**config.mk**
```make
export PLATFORM = asap7
export DESIGN_NAME = bubble_scheduler
export DESIGN_NICKNAME = d
export VERILOG_FILES = /design/src/rtl/bubble_scheduler.sv
export SDC_FILE = /design/constraint.sdc
export NUM_CORES = 1
export LEC_CHECK = 0
export ABC_AREA = 1
export BUFFER_PORTS_ARGS = -buffer_cell BUFx2_ASAP7_75t_R
export CORE_MARGIN = 1
export CORE_UTILIZATION = 60
export CORNER = BC
export CTS_CLUSTER_DIAMETER = 30
export DETAILED_ROUTE_END_ITERATION = 10
export PLACE_DENSITY = 0.92
export SYNTH_ARGS = -nofsm -noshare
export SYNTH_HDL_FRONTEND = slang
export SYNTH_SLANG_ARGS = --single-unit
```
**constraint.sdc**
```tcl
# times in ps, capacitances in fF
create_clock -name clk -period 920 [get_ports clk]
set_clock_uncertainty 20 [all_clocks]
set_input_delay 138 -clock clk [delete_from_list [all_inputs] [get_ports clk]]
set_output_delay 138 -clock clk [all_outputs]
set_load 10 [all_outputs]
```
**src/rtl/bubble_scheduler.sv**
```systemverilog
// bubble_scheduler: picks the overlay sprite per frame (items preempt round-robin status bubbles); ports clk, reset, frame_tick, status_req[5:0], item_req[4:0], plot_done -> draw_req, draw_sel[3:0], frame_overrun, current_state[1:0]
module bubble_scheduler #(
  parameter int DWELL_FRAMES = 60,
  parameter int ITEM_FRAMES  = 30,
  parameter int CW           = 8
) (
  input  logic       clk,
  input  logic       reset,
  input  logic       frame_tick,
  input  logic [5:0] status_req,
  input  logic [4:0] item_req,
  input  logic       plot_done,
  output logic       draw_req,
  output logic [3:0] draw_sel,
  output logic       frame_overrun,
  output logic [1:0] current_state
);
  typedef enum logic [1:0] {IDLE, ISSUE, BUSY, WAIT_TICK} state_t;
  state_t        state_q, state_d;
  logic [3:0]    draw_sel_q, draw_sel_d;
  logic [CW-1:0] dwell_q, dwell_d;
  logic [2:0]    rr_ptr_q, rr_ptr_d;
  logic [4:0]    item_pend_q, item_pend_d, item_clr;
  logic          draw_req_q, draw_req_d, frame_overrun_q, frame_overrun_d;
  logic [5:0]    st_rot;
  logic [2:0]    st_off, st_idx, it_idx;
  logic [3:0]    st_sum;
  logic          keep, sel_now, have_item, have_st;
  always_comb begin
    it_idx = '0;
    st_off = '0;
    st_rot = 6'({status_req, status_req} >> rr_ptr_q);
    for (int i = 4; i >= 0; i--) it_idx = item_pend_q[i] ? 3'(i) : it_idx;
    for (int i = 5; i >= 0; i--) st_off = st_rot[i] ? 3'(i) : st_off;
    st_sum = {1'b0, rr_ptr_q} + {1'b0, st_off};
    st_idx = st_sum >= 4'd6 ? 3'(st_sum - 4'd6) : st_sum[2:0];
    have_item = item_pend_q != '0;
    have_st = status_req != '0;
    keep = dwell_q != '0 && (draw_sel_q > 4'd6 || (status_req[3'(draw_sel_q - 4'd1)] && !have_item));
    sel_now = frame_tick && (state_q == IDLE || (state_q == WAIT_TICK && !keep));
    item_clr = sel_now && have_item ? 5'b1 << it_idx : '0;
    item_pend_d = (item_pend_q & ~item_clr) | item_req;
    rr_ptr_d = sel_now && !have_item && have_st ? (st_idx == 3'd5 ? 3'd0 : st_idx + 3'd1) : rr_ptr_q;
    draw_sel_d = !sel_now ? draw_sel_q : have_item ? 4'd7 + {1'b0, it_idx} : have_st ? 4'd1 + {1'b0, st_idx} : 4'd0;
    dwell_d = sel_now ? (have_item ? CW'(ITEM_FRAMES - 1) : CW'(DWELL_FRAMES - 1))
            : state_q == WAIT_TICK && frame_tick ? dwell_q - CW'(1) : dwell_q;
    state_d = sel_now ? (draw_sel_d != '0 ? ISSUE : IDLE)
            : state_q == ISSUE ? BUSY
            : state_q == BUSY && plot_done ? WAIT_TICK
            : state_q == WAIT_TICK && frame_tick ? ISSUE : state_q;
    draw_req_d = state_d == ISSUE;
    frame_overrun_d = frame_tick && (state_q == ISSUE || state_q == BUSY);
  end
  always_ff @(posedge clk or posedge reset) begin
    if (reset) begin
      state_q         <= IDLE;
      draw_sel_q      <= '0;
      dwell_q         <= '0;
      rr_ptr_q        <= '0;
      item_pend_q     <= '0;
      draw_req_q      <= 1'b0;
      frame_overrun_q <= 1'b0;
    end else begin
      state_q         <= state_d;
      draw_sel_q      <= draw_sel_d;
      dwell_q         <= dwell_d;
      rr_ptr_q        <= rr_ptr_d;
      item_pend_q     <= item_pend_d;
      draw_req_q      <= draw_req_d;
      frame_overrun_q <= frame_overrun_d;
    end
  end
  assign draw_req      = draw_req_q;
  assign draw_sel      = draw_sel_q;
  assign frame_overrun = frame_overrun_q;
  assign current_state = state_q;
endmodule

```
---- After elaboration in Yosys (flattened, before gate mapping) ----
Index checks and enable logic that the tools add are counted.
storage, ports and cells
  register bits after elaboration ......... 24
  latch bits .............................. 0
  bits in writable memories ............... 0
  memory bits (read-only) ................. 0
  word-level logic and storage cells ...... 75
  memories ................................ 0
cells by class
  add/sub/neg operators ................... 7
  multipliers ............................. 0
  divide/modulo/power cells ............... 0
  $lt $le $gt $ge ......................... 3
  eq/ne operators ......................... 5
  shifts and indexed selects .............. 2
  mux-type cells .......................... 27
  bitwise logic cells ..................... 3
  reduce and logical (&&, ||, !) cells .... 21
operators with widths
  operator             count
  $mux 3               13
  $mux 8               2
  $mux 4               3
  $shr 12x3->6         1
  $logic_and 1x1->1    10
  $mux 2               4
  $reduce_bool 8->1    1
  $sub 8x1->8 const B  1
  $mux 6               1
  $reduce_bool 6->1    1
  $and 5x5->5          1
  $mux 5               1
  $not 5->5            1
  $or 5x5->5           1
  $reduce_bool 5->1    1
  $shl 1x3->5 const A  1
  $add 1x3->4 const A  1
  $add 3x3->4          1
  $add 3x3->4 const A  1
  $eq 2x1->1 const B   2
  $eq 2x2->1 const B   2
  $ge 4x3->1 const B   1
  $gt 4x3->1 const B   1
  $lt 3x4->1 const B   1
  other kinds (11)     15

---- Depth between registers and ports, before layout ----
Gate-level depths: netlist of the first run.
  depth after elaboration ................. 18
  depth in mapped cells ................... 19

---- Worst setup path before layout of the first run ----
Ideal clock, no wire load.
  path kind ............................... in2reg
  start ................................... input port status_req[4]
  end ..................................... register draw_req_q, in the netlist draw_req
  library setup time ...................... 6.0 ps
  arrival time ............................ 450.9 ps
  path slack .............................. 443.1 ps
  stages on the path ...................... 18
  buffers on the path ..................... 0
  path through ............................ INVx1 NOR2x1 OAI21x1 AOI21x1 NOR2x2 OAI21x1 AOI21x1 NOR3x1 INVx2 FAx1 INVx1 NOR3x1 AOI21x1 NOR2x1 NOR2x1 OAI21x1 OAI21x1 NOR2x2
on the way
  word-level cells in the longest chain between the ends .. 18
ends and longest elaborated chain
  what                                              line  text
  start, declared                                   10    input logic [5:0] status_req,
  $shr 12x3->6                                      32    st_rot = 6'({status_req, status_req} >> rr_ptr_q);
  $mux 3 (6 in series)                              34    for (int i = 5; i >= 0; i--) st_off = st_rot[i] ? 3'(i) : st_off;
  $add 3x3->4                                       35    st_sum = {1'b0, rr_ptr_q} + {1'b0, st_off};
  $ge 4x3->1 / $sub 3x3->3 (equally long branches)  36    st_idx = st_sum >= 4'd6 ? 3'(st_sum - 4'd6) : st_sum[2:0];
  $mux 3                                            36
  $add 1x3->4                                       44    draw_sel_d = !sel_now ? draw_sel_q : have_item ? 4'd7 + {1'b0, it_idx} : have_st ? 4'd1 + {1'b0, st_idx} : 4'd ...
  $mux 4 (2 in series)                              44
  $mux 4 (*)                                        44
  via draw_sel_d[2]                                 20    logic [3:0] draw_sel_q, draw_sel_d;
  $reduce_bool 4->1 (*)                             47    state_d = sel_now ? (draw_sel_d != '0 ? ISSUE : IDLE)
  $mux 1 (*)                                        47
  $mux 2 (*)                                        47
  $eq 2x1->1 (*)                                    51    draw_req_d = state_d == ISSUE;
  via draw_req_d                                    24    logic draw_req_q, draw_req_d, frame_overrun_q, frame_overrun_d;
  end signal, assigned                              69    draw_req_q <= draw_req_d;
  end, declared                                     24
Mark *: on every way through the listed nets, which the timed path passes. The rest lies on a longest branch. The select of a mux whose other input is x is not followed.
A chain may end at the register's enable or synchronous reset.

---- Worst setup path in the final report of the first run ----
  start ................................... register rr_ptr_q[0]
  end ..................................... register draw_req_q, in the netlist draw_req
on the way
  word-level cells in the longest chain between the ends .. 18
ends and longest elaborated chain
  what                                              line  text
  start, declared                                   22    logic [2:0] rr_ptr_q, rr_ptr_d;
  start signal, assigned                            67    rr_ptr_q <= rr_ptr_d;
  $shr 12x3->6                                      32
  $mux 3 (6 in series)                              34
  $add 3x3->4 (*)                                   35
  $ge 4x3->1 / $sub 3x3->3 (equally long branches)  36
  $mux 3 (*)                                        36
  $add 1x3->4 (*)                                   44
  $mux 4 (*) (3 in series)                          44
  via draw_sel_d[2]                                 20
  $reduce_bool 4->1 (*)                             47
  $mux 1 (*)                                        47
  $mux 2 (*)                                        47
  $eq 2x1->1 (*)                                    51
  via draw_req_d                                    24
Mark *: on every way through the listed nets, which the timed path passes. The rest lies on a longest branch.

==> key figures, run 1 <==
Outcome
  • Status: finished, final reports clean

Timing
  • Period utilisation layout: 57.0%
  • Setup violators final: 0
  • Max-slew headroom: 46.2%
  • Crit path time final: 524 ps
  • Actual slew at the worst max-slew pin: 172 ps
  • Hold Vio Cnt, Final: 0
  • Fmax: 1.91 GHz
  • RSZ-0062 raised after global routing: false
  • Hold_ws: 19.1 ps
  • Setup TNS Final: 0 ps
  • Final Max Tran Viols: 0

Die
  • Die span in y: 9.36 um
  • Die W: 9.36 um
  • Die area: 87.5 sq um
  • Rows: 26
  • Core Area: 51.2 sq um
  • Number of top-level pins: 23
  • Initial Utilization: 63.4%

Drt
  • DRC Markers: 0
  • Vias post-DR: 2328
  • DR WL/cell: 1.59 um
  • DR vias/cell: 6.59
  • DRT iter0 DRCs: 66
  • Post-DRT Antenna Nets: 0
  • Post-Route WL: 562 um
  • First-pass iteration count of the detailed router: 2

Power
  • Combinational Power Share: 60.5%
  • Cell Int Power: 0.107 mW
  • Worst VDD drop: 1600 uV
  • Final Power: 0.212 mW
  • Leakage: 18.6 nW
  • Reg power frac: 29.5%
  • Cell Pwr Density: 5920 mW/mm^2
  • Clock Power Share: 9.9%
  • Switching share of power: 49.5%
  • Switching power: 0.105 mW

Worst setup path
  • WS Path Type: flop to flop
  • CP Buf/Inv Count: 3
  • R2R setup slack: 396 ps
  • Worst EP arrival: 540 ps
  • Top Family by Delay on Critical Path: simple AND/OR/NAND/NOR gates
  • Slowest CP cell: DFFASRHQNx1
  • Most common cell on crit path: OAI21x1
  • CP Data Required Time: 936 ps
  • Crit path capture type: flop
  • Worst-path maximum fanout: 17
  • Cells along the critical path: NAND2x1, INVx1, OAI21x1, AOI21x1, NOR2x2, OAI21x1, AOI21x1, NOR3x1, INVx2, FAx1, INVx1, NOR3x1, AOI21x1, NOR2x1, NOR2x1, OAI21x1, OAI21x1, NOR2x2
  • Critical Path Source Type: flop
  • Worst path max stage delay: 111 ps

Placement
  • Hpwl dp: 460 um
  • RePlAce Congestion: 0.566
  • # port buffers: 22

Logic synthesis
  • Mapped Cells: 260
  • Synthesized area: 32.5 sq um
  • Synth warn: 1
  • Sequential share of the synthesized area: 28.0%
  • Ranking of synthesized cells by area: DFFASRHQNx1 (28%), OAI21x1 (11%), AOI21x1 (9.3%)
  • Mapped Avg Cell Area: 0.125 sq um
  • Area share of the largest cell type after synthesis: 28.0%
  • Synth area leader: DFFASRHQNx1
  • FF+latch count, synth: 24
  • Number of library cell types mapped by synthesis: 38

CTS
  • CTS tree: done
  • Clock Pin Slew Worst Setup and Hold Paths: 29 ps
  • # resized after CTS: 0
  • Max clock buf depth: 2
  • H-tree depth: 1
  • Hold-fix buffers, CTS: 0
  • CTS buffer count: 3
  • # clock sinks: 24
  • Skew-Pair Late Insertion Delay: 36 ps
  • Root Driver: BUFx2
  • Postcts setup bufs: 0

GRT
  • Largest net degree at the start of global routing: 25
  • GR Util M4: 3.09%
  • Vias in the first global route: 2186
  • GRT M3 Usage: 16.4%
  • First-pass GRT wire length: 954 um
  • Total grt overflow: 0
  • M2 usage: 19.4%
  • Gr busiest metal: M2
  • GRT Overall Usage: 8.26%

Finish
  • Nets: 318
  • Share of layout cells above drive strength 1: 20.6%
  • Seq. cell area: 9.10 sq um
  • Fillcell total: 273
  • Area Overhead vs Synth: 10.0%
  • Ant diodes: 0
  • Multi-input logic area: 20.1 sq um

Job
  • # Max-Cap Violations: 0

Hold path
  • Hold crit path type: flop to flop
-- sequential cells by signal (all words and copies together) (netlist names) --
register       count
draw_sel           4
current_state      2
item_pend_q        5
dwell_q            8
draw_req           1
frame_overrun      1
rr_ptr_q           3
-- worst register-to-register path, delay by kind of cell (launching register included) --
kind	cells	stage delay [ps]
buffers and inverters	3	68
AO/OA/AOI/OAI	7	108
adder cells (fa/ha/maj)	1	77
flip-flops	1	111
AND/OR/NAND/NOR	7	140
-- logic make-up (layout without fill, tap and decap cells) --
group                    count (synthesis)  after routing  share of synthesized area, %
flip-flops                              24             24                          28.0
XOR/XNOR                                 6              6                          3.01
other                                    1             24                         0.135
AO/OA/AOI/OAI                           88             88                          30.4
buffers and inverters                   51             69                          10.1
AND/OR/NAND/NOR                         89             89                          27.8
adder cells (fa/ha/maj)                  1              1                         0.629
-- worst paths after layout --
kind | start | endpoint | depth (start not counted)
setup / recovery | rr_ptr_q[0]$_DFFE_PP0P_ | draw_req$_DFF_PP0_ | 18
hold / removal | item_pend_q[4]$_DFF_PP0_ | item_pend_q[4]$_DFF_PP0_ | 1
setup reg to reg | rr_ptr_q[0]$_DFFE_PP0P_ | draw_req$_DFF_PP0_ | 18
hold reg to reg | item_pend_q[4]$_DFF_PP0_ | item_pend_q[4]$_DFF_PP0_ | 1
max in group asynchronous | reset | draw_sel[2]$_DFF_PP0_ | 2
min in group asynchronous | reset | item_pend_q[3]$_DFF_PP0_ | 2
-- routing by layer --
layer / routed length (um) / share of wire [%]
M2: 203 / 36
M3: 282 / 50
M4: 64 / 11
M5: 11 / 2.0
M6: 0 / 0
M7: 0 / 0
-- synth_stat cells --
cell / count
NAND2x1: 28
NOR3x1: 3
INVx3: 1
OAI21x1: 32
AOI22x1: 1
AND2x2: 7
INVx4: 1
AOI21x1: 26
OR4x1: 1
BUFx5: 1
NAND2x2: 8
NOR2x2: 3
XOR2x1: 1
AO22x1: 2
NAND3x1: 4
AO221x1: 1
DFFASRHQNx1: 24
XOR2x2: 3
AND4x1: 1
OR5x1: 1
TIEHIx1: 1
BUFx12f: 2
AND5x1: 1
INVx2: 3
OA211x2: 1
AND3x1: 9
INVx1: 38
AO21x1: 17
XNOR2x2: 2
BUFx2: 1
OA21x2: 4
OAI22x1: 2
FAx1: 1
BUFx4f: 1
BUFx6f: 3
NOR2x1: 20
OR2x2: 3
AO32x1: 2
-- cells in the final DEF (no fill, tap or decap), types with 3 or more instances in the layout --
cell	n
NAND2x2	8
OAI21x1	32
NOR2x2	3
NAND3x1	4
AOI21x1	26
NAND2x1	28
INVx2	3
XOR2x2	3
AO21x1	17
OA21x2	4
TIEHIx1	24
NOR3x1	3
AND2x2	7
BUFx2	25
INVx1	38
DFFASRHQNx1	24
OR2x2	3
AND3x1	9
NOR2x1	20
-- power by group through the flow --
stage / sequential (mW) / combinational (mW) / clock (mW)
finish: 0.0625 / 0.128 / 0.0210
global route: 0.0633 / 0.133 / 0.0220
CTS: 0.0624 / 0.128 / 0.0211
detailed placement: 0.0635 / 0.128 / 0
global placement: 0.0632 / 0.126 / 0
floorplan: 0.0622 / 0.111 / 0
-- stage by stage --
stage	util, %	instance area [sq um]	setup slack, ps	std cells
after floorplan	-	33.5	443	283
after global placement	69.0	35.3	389	349
after detailed placement	69.0	35.3	377	349
after CTS	69.8	35.7	397	353
after global routing	69.8	35.7	377	353
final	69.8	35.7	396	353
-- layout make-up --
| cell class | instances | share of cell area (%) |
|---|---|---|
| multi-input cells | 184 | 56.2 |
| inverters | 43 | 5.59 |
| tie cells | 24 | 2.94 |
| clock buffers | 4 | 1.10 |
| flip-flops and latches | 24 | 25.5 |
| repair buffers | 22 | 4.49 |
| well taps | 52 | 4.24 |
(Power assumes the default switching activity.)
==> inputs of run 2 (changes only) <==
CORE_UTILIZATION = 54   (was 60)
PLACE_DENSITY = 0.88   (was 0.92)
clock period = 440 ps   (was 920 ps; I/O delays follow)
==> run 2 against run 1 <==
Compared with the run above: non-clock buffer count grew 5; worst setup slack worse by 360 ps; cell count up 2.5%; clock-buffer cell count did not move; global-route usage down 0.71 points; cell area grew 1.7%; utilization is 7.6 points lower; largest cell class unchanged; highest routed layer unchanged.
==> key figures, run 2 (same netlist as run 1, synthesis figures left out) <==
Timing
  • Final Max Tran Viols: 0 (unchanged)
  • Final setup margin: 40.7 ps (-355 ps)
  • Period utilisation layout: 90.7% (+34 points)
  • Crit path time final: 399 ps (-125 ps)
  • Max-slew headroom: 53.9% (+7.7 points)
  • Hold_ws: 16.1 ps (-3.00 ps)
  • RSZ-0062 raised after global routing: false
  • Fmax: 2.50 GHz (+31%)
  • Setup TNS Final: 0 ps (unchanged)
  • Setup violators final: 0 (unchanged)
  • Hold Vio Cnt, Final: 0 (unchanged)
  • Actual slew at the worst max-slew pin: 147 ps (-24.6 ps)

Worst setup path
  • WS Path Type: flop to flop
  • Critical Path Source Type: flop
  • Worst-path maximum fanout: 17 (unchanged)
  • Worst EP arrival: 402 ps (-138 ps)
  • Worst path max stage delay: 46 ps (-65 ps)
  • CP Data Required Time: 443 ps (-493 ps)
  • Slowest CP cell: DFFASRHQNx1
  • Cells along the critical path: BUFx6f, NAND2x1, INVx1, OAI21x1, AOI21x1, NOR2x2, OAI21x1, AOI21x1, NOR3x1, INVx2, FAx1, INVx1, NOR3x1, AOI21x1, NOR2x1, NOR2x1, OAI21x1, OAI21x1, NOR2x2
  • Most common cell on crit path: OAI21x1
  • Crit path capture type: flop
  • CP Buf/Inv Count: 4 (+1)
  • Top Family by Delay on Critical Path: simple AND/OR/NAND/NOR gates

GRT
  • First-pass GRT wire length: 970 um (+1.7%)
  • Largest net degree at the start of global routing: 25 (unchanged)
  • GRT Overall Usage: 7.55% (-0.71 points)
  • Vias in the first global route: 2221 (+1.6%)
  • Total grt overflow: 0 (unchanged)

Power
  • Cell Int Power: 0.224 mW (+110%)
  • Switching share of power: 49.4% (-0.12 points)
  • Final Power: 0.442 mW (+110%)
  • Switching power: 0.218 mW (+110%)
  • Cell Pwr Density: 12200 mW/mm^2 (+110%)
  • Worst VDD drop: 2680 uV (+68%)
  • Leakage: 19.4 nW (+4.0%)
  • Clock Power Share: 9.9% (about the same)
  • Reg power frac: 29.8% (+0.3 points)
  • Combinational Power Share: 60.3% (-0.2 points)

Die
  • Number of top-level pins: 23 (unchanged)
  • Die W: 9.75 um (+4.3%)
  • Core Area: 58.4 sq um (+14%)
  • Die span in y: 9.75 um (+4.3%)
  • Rows: 28 (+7.7%)
  • Initial Utilization: 55.6% (-7.8 points)
  • Die area: 95.1 sq um (+8.7%)

CTS
  • # clock sinks: 24 (unchanged)
  • CTS buffer count: 3 (unchanged)
  • Skew-Pair Late Insertion Delay: 36 ps (about the same)
  • # resized after CTS: 0 (unchanged)
  • Root Driver: BUFx2
  • CTS tree: done
  • Hold-fix buffers, CTS: 0 (unchanged)
  • Postcts setup bufs: 0 (unchanged)
  • H-tree depth: 1 (unchanged)
  • Max clock buf depth: 2 (unchanged)
  • Clock Pin Slew Worst Setup and Hold Paths: 30 ps (about the same)

Job
  • # Max-Cap Violations: 0 (unchanged)

Drt
  • Routed M4 length: 46 um (-28%)
  • Post-DRT Antenna Nets: 0 (unchanged)
  • Wl on M2: 208 um (+2.5%)
  • Vias post-DR: 2314 (-0.60%)
  • First-pass iteration count of the detailed router: 4 (+2)
  • DR WL/cell: 1.57 um (-1.4%)
  • M3 routed WL: 301 um (+6.7%)
  • DRC Markers: 0 (unchanged)
  • DRT iter0 DRCs: 48 (-27%)
  • Post-Route WL: 568 um (+1.1%)
  • DR vias/cell: 6.39 (-3.1%)

Finish
  • Commonest non-fill, non-tap cells in the layout: INVx1 (38), OAI21x1 (32), NAND2x1 (28)
  • Nets: 323 (+1.6%)
  • Non-Filler Instances: 362 (+2.5%)
  • Ant diodes: 0 (unchanged)
  • Share of layout cells above drive strength 1: 21.9% (+1.3 points)
  • Post-route cell area: 36.3 sq um (+1.7%)
  • Max reg flops: 8 (unchanged)
  • Biggest register: dwell_q
  • Area Overhead vs Synth: 11.9%
  • Fin util: 62.2% (-7.6 points)
  • Commonest non-fill, non-tap cell in the layout: INVx1

Placement
  • RePlAce Congestion: 0.555 (-2.0%)
  • Post-Place Setup Slack: 33.6 ps (-344 ps)
  • Cell count after placement: 358 (+2.6%)
  • # port buffers: 22 (unchanged)
  • Hpwl dp: 474 um (+3.0%)
  • Placed inst area: 35.9 sq um (+1.7%)

Hold path
  • Hold crit path type: primary input to flop

Outcome
  • Status: finished, final reports clean
## run 2: cell count changes in the layout (fill, tap and decap cells not counted), sizes merged
cell,previous run,this run
BUF,26,31
## run 2: power by group through the flow
stage	Sequential, mW	Combinational [mW]	Clock, mW
2_1_floorplan	0.130	0.232	0
3_3_place_gp	0.133	0.263	0
3_5_place_dp	0.134	0.267	0
4_1_cts	0.132	0.267	0.0442
5_1_grt	0.133	0.277	0.0463
6_report	0.132	0.266	0.0438
## run 2: metal layers
| layer | share of wire (%) | global-route usage (%) |
|---|---|---|
| M2 | 37 | 16.3 |
| M3 | 53 | 16.7 |
| M4 | 8.1 | 1.56 |
| M5 | 2.1 | 1.58 |
| M6 | 0 | 0 |
| M7 | 0 | 0 |
## run 2: path summary, 6_finish.rpt
check	slack, ps	from	cells after the start	end
max	41	rr_ptr_q[0]$_DFFE_PP0P_	19	draw_req$_DFF_PP0_
min	16	item_req[4]	3	item_pend_q[4]$_DFF_PP0_
max reg2reg	41	rr_ptr_q[0]$_DFFE_PP0P_	19	draw_req$_DFF_PP0_
min reg2reg	20	item_pend_q[4]$_DFF_PP0_	1	item_pend_q[4]$_DFF_PP0_
max in group asynchronous	333	reset	2	draw_sel[2]$_DFF_PP0_
min in group asynchronous	42	reset	2	item_pend_q[2]$_DFF_PP0_
## run 2: worst min-delay path, delay by kind of cell
family	cells	cell delay, ps
buf+inv	2	16
compound gates	1	5
## run 2: final cells by class
type | instances | area, sq um
fill | 320 | 22.0
multi-input combinational | 184 | 20.1
sequential | 24 | 9.10
timing repair buffer | 27 | 2.10
inverter | 43 | 2.00
tap | 56 | 1.63
tie | 24 | 1.05
clock buffer | 4 | 0.394
==> inputs of run 3 (changes only) <==
PLACE_DENSITY = 0.78   (was 0.88)
==> run 3 against run 2 <==
Compared with the run above: global-route usage grew 0.072 points; worst hold slack gained 0.83 ps; first-iteration DRC count shrank 2.1%; cell area grew 0.24%; die area is the same; worst setup slack lost 19 ps; clock-buffer cell count shrank 1; sequential share of layout area shrank 0.060 points; combinational power is essentially flat; critical path depth shrank 1; wire length grew 2.1%.
==> key figures, run 3 (same netlist as run 1, synthesis figures left out) <==
Outcome
  • Status: finished, final reports clean

Timing
  • Crit path time final: 418 ps (+18.8 ps)
  • Setup TNS Final: 0 ps (unchanged)
  • Final setup margin: 22.0 ps (-18.8 ps)
  • Final Max Tran Viols: 0 (unchanged)
  • Period utilisation layout: 95.0% (+4.3 points)
  • Actual slew at the worst max-slew pin: 145 ps (-1.90 ps)
  • Setup violators final: 0 (unchanged)
  • Hold_ws: 16.9 ps (+0.827 ps)
  • Fmax: 2.39 GHz (-4.5%)
  • Hold Vio Cnt, Final: 0 (unchanged)
  • Max-slew headroom: 54.5% (+0.59 points)
  • RSZ-0062 raised after global routing: false

Drt
  • Post-DRT Antenna Nets: 0 (unchanged)
  • DRC Markers: 0 (unchanged)
  • DR WL/cell: 1.59 um (+1.6%)
  • Routed M4 length: 54 um (+17%)
  • DRT iter0 DRCs: 47 (-2.1%)
  • Uppermost layer routed: M5
  • Post-Route WL: 580 um (+2.1%)
  • M3 routed WL: 288 um (-4.3%)
  • Vias post-DR: 2414 (+4.3%)
  • Wl on M2: 224 um (+7.7%)
  • First-pass iteration count of the detailed router: 2 (-2)
  • DR vias/cell: 6.63 (+3.7%)

Finish
  • Nets: 326 (+0.93%)
  • Commonest non-fill, non-tap cell in the layout: INVx1
  • Biggest register: dwell_q
  • Seq. cell area: 9.10 sq um (unchanged)
  • Commonest non-fill, non-tap cells in the layout: INVx1 (38), OAI21x1 (32), NAND2x1 (28)
  • Max reg flops: 8 (unchanged)
  • Ant diodes: 0 (unchanged)
  • Area Overhead vs Synth: 12.2%
  • Fillcell total: 310 (-3.1%)
  • Share of layout cells above drive strength 1: 22.4% (+0.51 points)
  • Non-Filler Instances: 364 (+0.55%)
  • Multi-input logic area: 20.1 sq um (unchanged)

Worst setup path
  • Critical Path Source Type: flop
  • Worst EP arrival: 423 ps (+20 ps)
  • WS Path Type: flop to flop
  • Crit path capture type: flop
  • CP Data Required Time: 445 ps (about the same)
  • Worst-path maximum fanout: 9 (-8)

Hold path
  • Hold crit path type: primary input to flop

CTS
  • # clock sinks: 24 (unchanged)
  • Skew-Pair Late Insertion Delay: 35 ps (about the same)
  • Root Driver: BUFx2
  • # resized after CTS: 0 (unchanged)
  • Hold-fix buffers, CTS: 0 (unchanged)
  • CTS buffer count: 3 (unchanged)
  • Max clock buf depth: 2 (unchanged)
  • H-tree depth: 1 (unchanged)
  • CTS tree: done
  • Postcts setup bufs: 0 (unchanged)
  • Clock Pin Slew Worst Setup and Hold Paths: 27 ps (-2 ps)

Power
  • Leakage: 19.6 nW (+1.1%)
  • Switching share of power: 50.5% (+1.1 points)
  • Combinational Power Share: 62.3% (+2.0 points)
  • Cell Pwr Density: 11800 mW/mm^2 (-2.7%)
  • Switching power: 0.218 mW (-0.35%)
  • Worst VDD drop: 3310 uV (+23%)
  • Reg power frac: 30.3% (+0.5 points)
  • Clock Power Share: 7.4% (-2.5 points)
  • Cell Int Power: 0.214 mW (-4.6%)

GRT
  • Vias in the first global route: 2215 (-0.27%)
  • Largest net degree at the start of global routing: 25 (unchanged)
  • GRT Overall Usage: 7.62% (+0.072 points)
  • First-pass GRT wire length: 976 um (+0.62%)
  • Total grt overflow: 0 (unchanged)

Die
  • Die span in y: 9.75 um (unchanged)
  • Initial Utilization: 55.6% (unchanged)
  • Number of top-level pins: 23 (unchanged)
  • Core Area: 58.4 sq um (unchanged)
  • Die W: 9.75 um (unchanged)
  • Rows: 28 (unchanged)
  • Die area: 95.1 sq um (unchanged)

Placement
  • RePlAce Congestion: 0.566 (+1.9%)
  • Hpwl dp: 479 um (+1.1%)
  • Post-Place Setup Slack: 27.1 ps (-6.49 ps)
  • # port buffers: 22 (unchanged)
  • Cell count after placement: 361 (+0.84%)

Job
  • # Max-Cap Violations: 0 (unchanged)
-- run 3: cell count changes in the layout (fill, tap and decap cells not counted), sizes merged --
cell,previous run,this run
BUF,31,33
-- run 3: final cells by class --
cell class / instances / area share (%)
multi-input cells: 184 / 55.1
flip-flops and latches: 24 / 25.0
repair buffers: 30 / 6.49
inverters: 43 / 5.48
well taps: 56 / 4.48
tie cells: 24 / 2.88
clock buffers: 3 / 0.600
-- run 3: worst max-delay path, stage by stage (launching register included) --
cell and delay [ps]:
DFFASRHQNx1 80, NAND2x1 35, INVx1 16, OAI21x1 16, AOI21x1 15, NOR2x2 15, OAI21x1 11, AOI21x1 14
NOR3x1 18, INVx2 14, FAx1 44, INVx1 17, NOR3x1 17, AOI21x1 14, NOR2x1 10, NOR2x1 12
OAI21x1 14, OAI21x1 15, NOR2x2 8
-- run 3: routing by layer --
metal | GRT usage (%) | vias up
M4 | 2.02 | 18
M3 | 15.5 | 130
M6 | 0 | 0
M5 | 1.45 | 0
M1 | - | 922
M2 | 17.8 | 1344
M7 | 0 | -
-- run 3: worst paths after layout --
path / start / to / slack [ps] / cells past startpoint
worst max-delay path: rr_ptr_q[0]$_DFFE_PP0P_ / draw_req$_DFF_PP0_ / 22 / 18
worst min-delay path: item_req[4] / item_pend_q[4]$_DFF_PP0_ / 17 / 3
worst max register to register: rr_ptr_q[0]$_DFFE_PP0P_ / draw_req$_DFF_PP0_ / 22 / 18
worst min register to register: item_pend_q[4]$_DFF_PP0_ / item_pend_q[4]$_DFF_PP0_ / 18 / 1
max in group asynchronous: reset / rr_ptr_q[2]$_DFFE_PP0P_ / 333 / 2
min in group asynchronous: reset / dwell_q[4]$_DFFE_PP0P_ / 42 / 2
-- run 3: stage by stage --
| step | power [mW] | area, sq um | utilization (%) |
|---|---|---|---|
| floorplan | 0.362 | 33.5 | - |
| global placement | 0.398 | 36.2 | 62.0 |
| detailed placement | 0.400 | 36.2 | 62.0 |
| CTS | 0.431 | 36.4 | 62.4 |
| global route | 0.446 | 36.4 | 62.4 |
| finish | 0.431 | 36.4 | 62.4 |
-- run 3: power by group through the flow --
stage | registers, mW | logic (mW) | clock network (mW)
finish | 0.131 | 0.268 | 0.0321
global route | 0.132 | 0.279 | 0.0345
CTS | 0.130 | 0.268 | 0.0328
detailed placement | 0.133 | 0.267 | 0
global placement | 0.132 | 0.265 | 0
floorplan | 0.130 | 0.232 | 0
